==> src/rtl/trainer_input_sequencer.sv <==
// Trainer-kit input stage: synchronises and debounces two switches and a step button,
// then drives the a/b operand pair in manual, single-step or free-running walk mode.
module trainer_input_sequencer #(
  parameter int unsigned DEBOUNCE_CYCLES = 16,
  parameter int unsigned STEP_DIV        = 1024
) (
  input  logic       clk,
  input  logic       rst,
  input  logic       sw_a,
  input  logic       sw_b,
  input  logic       btn_step,
  input  logic [1:0] mode,
  output logic       a,
  output logic       b,
  output logic       vec_valid,
  output logic       cycle_done
);

  typedef enum logic [1:0] {
    ModeManual    = 2'b00,
    ModeStep      = 2'b01,
    ModeAuto      = 2'b10,
    ModeManualAlt = 2'b11
  } mode_e;

  localparam int unsigned CntW = (DEBOUNCE_CYCLES > 1) ? $clog2(DEBOUNCE_CYCLES) : 1;
  localparam int unsigned DivW = $clog2(STEP_DIV);
  localparam logic [CntW-1:0] CntLast = CntW'(DEBOUNCE_CYCLES - 1);
  localparam logic [DivW-1:0] DivLast = DivW'(STEP_DIV - 1);

  // Bit order for the conditioned inputs: [2]=sw_a, [1]=sw_b, [0]=btn_step.
  logic [2:0]      raw;
  logic [2:0]      sync1_q, sync2_q;
  logic [2:0]      stable_q, stable_d;
  logic [CntW-1:0] cnt_q [3];
  logic [CntW-1:0] cnt_d [3];
  logic            btn_prev_q;
  logic            step_ev;

  mode_e           mode_in, mode_q;
  logic [1:0]      idx_q, idx_d;
  logic [DivW-1:0] div_q, div_d;
  logic [1:0]      ab_q, ab_d;
  logic            adv;
  logic            vec_valid_q, vec_valid_d;
  logic            cycle_done_q, cycle_done_d;

  assign raw     = {sw_a, sw_b, btn_step};
  assign mode_in = mode_e'(mode);
  assign step_ev = stable_q[0] & ~btn_prev_q;

  always_comb begin
    for (int i = 0; i < 3; i++) begin
      stable_d[i] = stable_q[i];
      cnt_d[i]    = '0;
      if (sync2_q[i] != stable_q[i]) begin
        if (cnt_q[i] == CntLast) begin
          stable_d[i] = sync2_q[i];
        end else begin
          cnt_d[i] = cnt_q[i] + CntW'(1);
        end
      end
    end
  end

  always_comb begin
    idx_d        = idx_q;
    div_d        = '0;
    adv          = 1'b0;
    cycle_done_d = 1'b0;
    if (mode_in != mode_q) begin
      // Mode entry restarts the walk; a coinciding step event or terminal count is dropped.
      idx_d = '0;
    end else begin
      unique case (mode_q)
        ModeStep: adv = step_ev;
        ModeAuto: begin
          adv   = (div_q == DivLast);
          div_d = adv ? '0 : div_q + DivW'(1);
        end
        default:  idx_d = '0;
      endcase
    end
    if (adv) begin
      idx_d        = idx_q + 2'd1;
      cycle_done_d = (idx_q == 2'd3);
    end
    ab_d        = (mode_in == ModeStep || mode_in == ModeAuto) ? idx_d
                                                               : {stable_q[2], stable_q[1]};
    vec_valid_d = (ab_d != ab_q);
  end

  always_ff @(posedge clk) begin
    if (rst) begin
      sync1_q      <= '0;
      sync2_q      <= '0;
      stable_q     <= '0;
      for (int i = 0; i < 3; i++) cnt_q[i] <= '0;
      btn_prev_q   <= 1'b0;
      mode_q       <= ModeManual;
      idx_q        <= '0;
      div_q        <= '0;
      ab_q         <= '0;
      vec_valid_q  <= 1'b0;
      cycle_done_q <= 1'b0;
    end else begin
      sync1_q      <= raw;
      sync2_q      <= sync1_q;
      stable_q     <= stable_d;
      for (int i = 0; i < 3; i++) cnt_q[i] <= cnt_d[i];
      btn_prev_q   <= stable_q[0];
      mode_q       <= mode_in;
      idx_q        <= idx_d;
      div_q        <= div_d;
      ab_q         <= ab_d;
      vec_valid_q  <= vec_valid_d;
      cycle_done_q <= cycle_done_d;
    end
  end

  assign a          = ab_q[1];
  assign b          = ab_q[0];
  assign vec_valid  = vec_valid_q;
  assign cycle_done = cycle_done_q;

endmodule

==> config.mk <==
export PLATFORM = asap7
export DESIGN_NAME = trainer_input_sequencer
export DESIGN_NICKNAME = d
export VERILOG_FILES = /design/src/rtl/trainer_input_sequencer.sv
export SDC_FILE = /design/constraint.sdc
export NUM_CORES = 1
export LEC_CHECK = 0
export BUFFER_PORTS_ARGS = -buffer_cell BUFx2_ASAP7_75t_R
export CELL_PAD_IN_SITES_DETAIL_PLACEMENT = 1
export CELL_PAD_IN_SITES_GLOBAL_PLACEMENT = 1
export CORE_UTILIZATION = 48
export CORNER = TC
export CTS_CLUSTER_SIZE = 24
export DETAILED_ROUTE_END_ITERATION = 8
export PLACE_DENSITY = 0.91
export SYNTH_ARGS = -nofsm -noshare
export SYNTH_HDL_FRONTEND = slang
export SYNTH_SLANG_ARGS = --single-unit
export TNS_END_PERCENT = 5
==> constraint.sdc <==
# times in ps, capacitances in fF
create_clock -name clk -period 424 [get_ports clk]
set_clock_uncertainty 15 [all_clocks]
set_input_delay 84.8 -clock clk [delete_from_list [all_inputs] [get_ports clk]]
set_output_delay 84.8 -clock clk [all_outputs]
set_load 1 [all_outputs]
# After elaboration in Yosys (flattened, before gate mapping)

Memories as Yosys holds them, arrays and structs flattened.
Index checks and enable logic that the tools add are counted.

Add/subtract/negate cells: 5
Equal/unequal tests: 14
Mux-type cells: 18
Bitwise gates (word level): 7
Reduce and logical (&&, ||, !) cells: 7

Operators by type and width:

| cell                  | number |
|---|---|
| $mux 4                | 9 |
| $add 4x1->4 const B   | 3 |
| $eq 4x4->1 const B    | 3 |
| $add 10x1->10 const B | 1 |
| $eq 10x10->1 const B  | 1 |
| $mux 2                | 4 |
| $eq 2x2->1 const B    | 3 |
| $reduce_and 2->1      | 3 |
| $eq 2x1->1 const B    | 2 |
| $mux 1                | 4 |
| $ne 2x2->1            | 2 |
| $reduce_or 2->1       | 2 |
| $reduce_or 4->1       | 1 |
| $ne 1x1->1            | 3 |
| $not 1->1             | 3 |
| $or 1x1->1            | 3 |
| $add 2x1->2 const B   | 1 |
| $pmux 1 s2            | 1 |
| $and 1x1->1           | 1 |
| $logic_or 1x1->1      | 1 |

Register bits: 28
RAM bits: 12
Word-level logic and storage cells: 64
Memories kept: 1

Memory list:

| name  | depth | bits a word | rd ports | clocked after memory_dff | write ports | line | source |
|---|---|---|---|---|---|---|---|
| cnt_q | 3     | 4           | 3        | 0                        | 3           | 35   | `logic [CntW-1:0] cnt_q [3];` |

# Logic depth before layout (Yosys ltp)

Word-level depth: 7
Depth in mapped cells: 6
Mapped depth without buffers: 6

# Least setup slack after synthesis

Ideal clock, no wire load.

Path type: register to register
From: register div_q[0]
To: register vec_valid_q (netlist: vec_valid)
Arrival time: 282.2 ps
Required time: 389.1 ps
Slack: 107.0 ps
Stages on the path, launching flop included: 7
Path buffers: 0
Clock period less this slack: 317.0 ps
Cell sequence: DFFHQNx1 OR5x1 OR3x2 OA211x2 AOI211x1 XNOR2x1 OA31x2

Word-level cells in the longest chain between the ends: 6

RTL lines:

| what                     | line | source |
|---|---|---|
| start: declaration       | 42   | `logic [DivW-1:0] div_q, div_d;` |
| start signal: assignment | 114  | `div_q <= div_d;` |
| $eq 10x10->1             | 78   | `adv = (div_q == DivLast);` |
| $pmux 1 s2               | 75   | `unique case (mode_q)` |
| $mux 1                   | 71   | `if (mode_in != mode_q) begin` |
| $mux 2                   | 84   | `if (adv) begin` |
| $mux 2                   | 88   | `ab_d = (mode_in == ModeStep \|\| mode_in == ModeAuto) ? idx_d` |
| $ne 2x2->1               | 90   | `vec_valid_d = (ab_d != ab_q);` |
| end signal: assignment   | 116  | `vec_valid_q <= vec_valid_d;` |
| end: declaration         | 45   | `logic vec_valid_q, vec_valid_d;` |

Every way passes these cells.
A chain may end at the register's enable or synchronous reset.

# Worst setup path after layout

Ends and elaborated chain as after synthesis.

==> run_results.csv <==
group,metric,value,unit
yosys,yosys.area_share.simple,0.293,
die,die_h,9.15,um
yosys,synth_ff_type,"DFFHQNx1",
route,drt-vias-per-instance,5.94,
grt,grt_pass1_vias,1510,
outcome,status,"complete, no violations",
sta,rsz0062_at_grt,"no",
cts,htree_levels,2,
die,die_w,9.15,um
cells_and_area,fill_cells,329,
die,rows,26,
yosys,yosys_warnings,2,
route,wl_m2,136,um
cts,cts.sinks,40,
pwr,power.density,7370,nW/um^2
cts,ctsRootBufferMaster,"BUFx2",
yosys,synth-compound-area-share,0.100,
cells_and_area,drive_above_1_share,0.349,
route,ant_nets,0,
setup_path,critical_path_class,"reg2reg",
yosys,syn_inst,174,
placement,hpwlAfterDp,284,um
worst_hold_path,hp-class,"in2reg",
route,route.m4.wl,17,um
yosys,yosysSeqAreaShare,0.475,
yosys,syn-num-nets,181,
route,wirelength,365,um
cts,cts_tree,"built",
route,dr.first_iter.drc_count,41,
yosys,synthXorXnorAreaFrac,0.0920,
route,wl_m3,198,um
cells_and_area,instances_no_fill,241,
route,vias,1432,
placement,postPlaceCellArea,26.7,sq um
yosys,synth_comb_area_leader,"simple AND/OR/NAND/NOR gates",
setup_path,crit_path_start_kind,"flop",
yosys,yosysTopAreaCellShare,0.475,
yosys,ys_ff_latch,40,
cts,clockBufferDepth,2,
pwr,vdd_drop_max,1.82,mV
cells_and_area,final_cell_area,27.7,sq um
yosys,synth_area_leader_cell,"DFFHQNx1",
placement,dp.cells,234,
grt,grt_util_all_layers,0.0568,
yosys,synth-adder-area-share,0,
placement,port_buffers,10,
cts,clk_latency,55,ps
cts,cts_hold_buf,0,
die,io_pins,11,
cts,cts_setup_buffers,0,
setup_path,max_stage_delay,72,ps
pwr,p_leak,24.7,nW
sta,setup_viol,0,
setup_path,cp_max_fo,5,
cells_and_area,area_growth_syn_to_layout,12.7,%
sta,tns,0,ps
job,cap_violations,0,
route,wl_per_cell,1.51,um
sta,max_freq,3.04,GHz
setup_path,critPathSlowestCell,"DFFHQNx1",
yosys,synth_common_cells,"DFFHQNx1, AND3x1, INVx1",
die,core,49.7,sq um
yosys,yosysUniqueCellTypes,27,
cells_and_area,final_nets,196,
cts,cts_resized,0,
yosys,synth.most_common_cell,"DFFHQNx1",
cells_and_area,antenna_cells,0,
sta,relSlewSlack,0.822,
sta,period_share,0.775,
route,first_pass_iters,3,
yosys,avgSynthCellArea,0.141,sq um
setup_path,required,451,ps
grt,grt_pass1_wl,621,um
yosys,synthTopCellsByArea,"DFFHQNx1, AND3x1, XOR2x2, AND2x2, NAND2x1",
yosys,synthArstFlopShare,0,
die,start_util,0.494,
grt,overflow,0,
sta,min_period,329,ps
sta,worst_pin_slew,57.1,ps
die,dieArea,83.8,sq um
sta,drv_slew,0,
route,drc,0,
yosys,netlist_area,24.6,sq um
grt,grt_max_degree,21,
cts,clkTransAtPathRegs,36,ps
placement,gp_routability_congestion,0.514,
cts,cts_buffers,5,
setup_path,path_cells,"OR5x1 > OR3x2 > OA211x2 > AOI211x1 > XNOR2x1 > OA31x2",
setup_path,end_kind,"flop",
setup_path,worstPathArrival,355,ps
sta,hold_viol,0,
-- kinds of logic (layout without fill, tap and decap cells) --
logic type / Yosys count / in the layout
flip-flops: 40 / 40
buffers and inverters: 20 / 35
XOR/XNOR: 14 / 14
AND/OR/NAND/NOR: 79 / 79
AO/OA/AOI/OAI: 21 / 21
-- worst max-delay path, delay by kind of cell (launching register included) --
family / cells / cell delay [ps]
AOI/OAI and AO/OA: 3 / 93
and+or+nand+nor: 2 / 108
DFF: 1 / 72
xor gates and xnor gates: 1 / 28
-- metal layers --
metal  share of wire  global-route usage  up-vias
M3              0.54               0.127       31
M5             0.033              0.0220        0
M1                 -                   -      611
M7                 0                   0        -
M2              0.37               0.101      776
M4             0.047              0.0239       14
M6                 0                   0        0
-- state kept, by name, indices dropped and copies added, names as in the netlist, 2 cells and up --
register	cells
ab_q	2
cnt_q	12
div_q	10
idx_q	2
mode_q	2
stable_q	3
sync1_q	3
sync2_q	3
-- stage by stage --
step,hold slack (ps),setup WS (ps),total power [mW],utilization
6_report,27.8,95.4,0.204,0.557
5_1_grt,22.7,85.7,0.209,0.557
4_1_cts,26.0,94.1,0.205,0.557
3_5_place_dp,34.7,95.2,0.128,0.537
3_3_place_gp,34.2,102,0.128,0.537
2_1_floorplan,33.6,107,0.126,-
-- final timing paths --
| kind | from | end | slack (ps) | depth (start not counted) |
|---|---|---|---|---|
| max reg2reg | div_q[0]$_SDFF_PP0_ | vec_valid$_SDFF_PP0_ | 95 | 6 |
| min reg2reg | sync1_q[1]$_SDFF_PP0_ | sync2_q[1]$_SDFF_PP0_ | 28 | 1 |
| min | btn_step | sync1_q[0]$_SDFF_PP0_ | 28 | 2 |
| max | div_q[0]$_SDFF_PP0_ | vec_valid$_SDFF_PP0_ | 95 | 6 |
-- placed cells by master, fill, tap and decap left out, drive strengths merged --
cell type	instances
DFFHQN	40
XNOR2	2
OA21	4
OA31	1
XOR2	12
NOR2	6
BUF	18
AND4	2
OA211	5
AND5	1
OAI21	5
AOI211	1
NOR3	1
AND2	15
NAND2	13
OR2	7
OR3	5
AO32	2
OR5	2
AO21	3
INV	17
OR4	4
AND3	23
-- power by group --
part           switching, mW  internal, mW
sequential           0.00136         0.112
clock                 0.0354        0.0452
combinational        0.00494       0.00521
-- cell type report --
| type | instances | area (sq um) | area share |
|---|---|---|---|
| Multi-Input combinational cell | 114 | 11.9 | 0.430 |
| Sequential cell | 40 | 11.7 | 0.421 |
| Tap cell | 52 | 1.52 | 0.0548 |
| Clock buffer | 7 | 1.01 | 0.0364 |
| Timing Repair Buffer | 11 | 0.816 | 0.0295 |
| Inverter | 17 | 0.758 | 0.0274 |
Power figures use the tool's default switching activity.
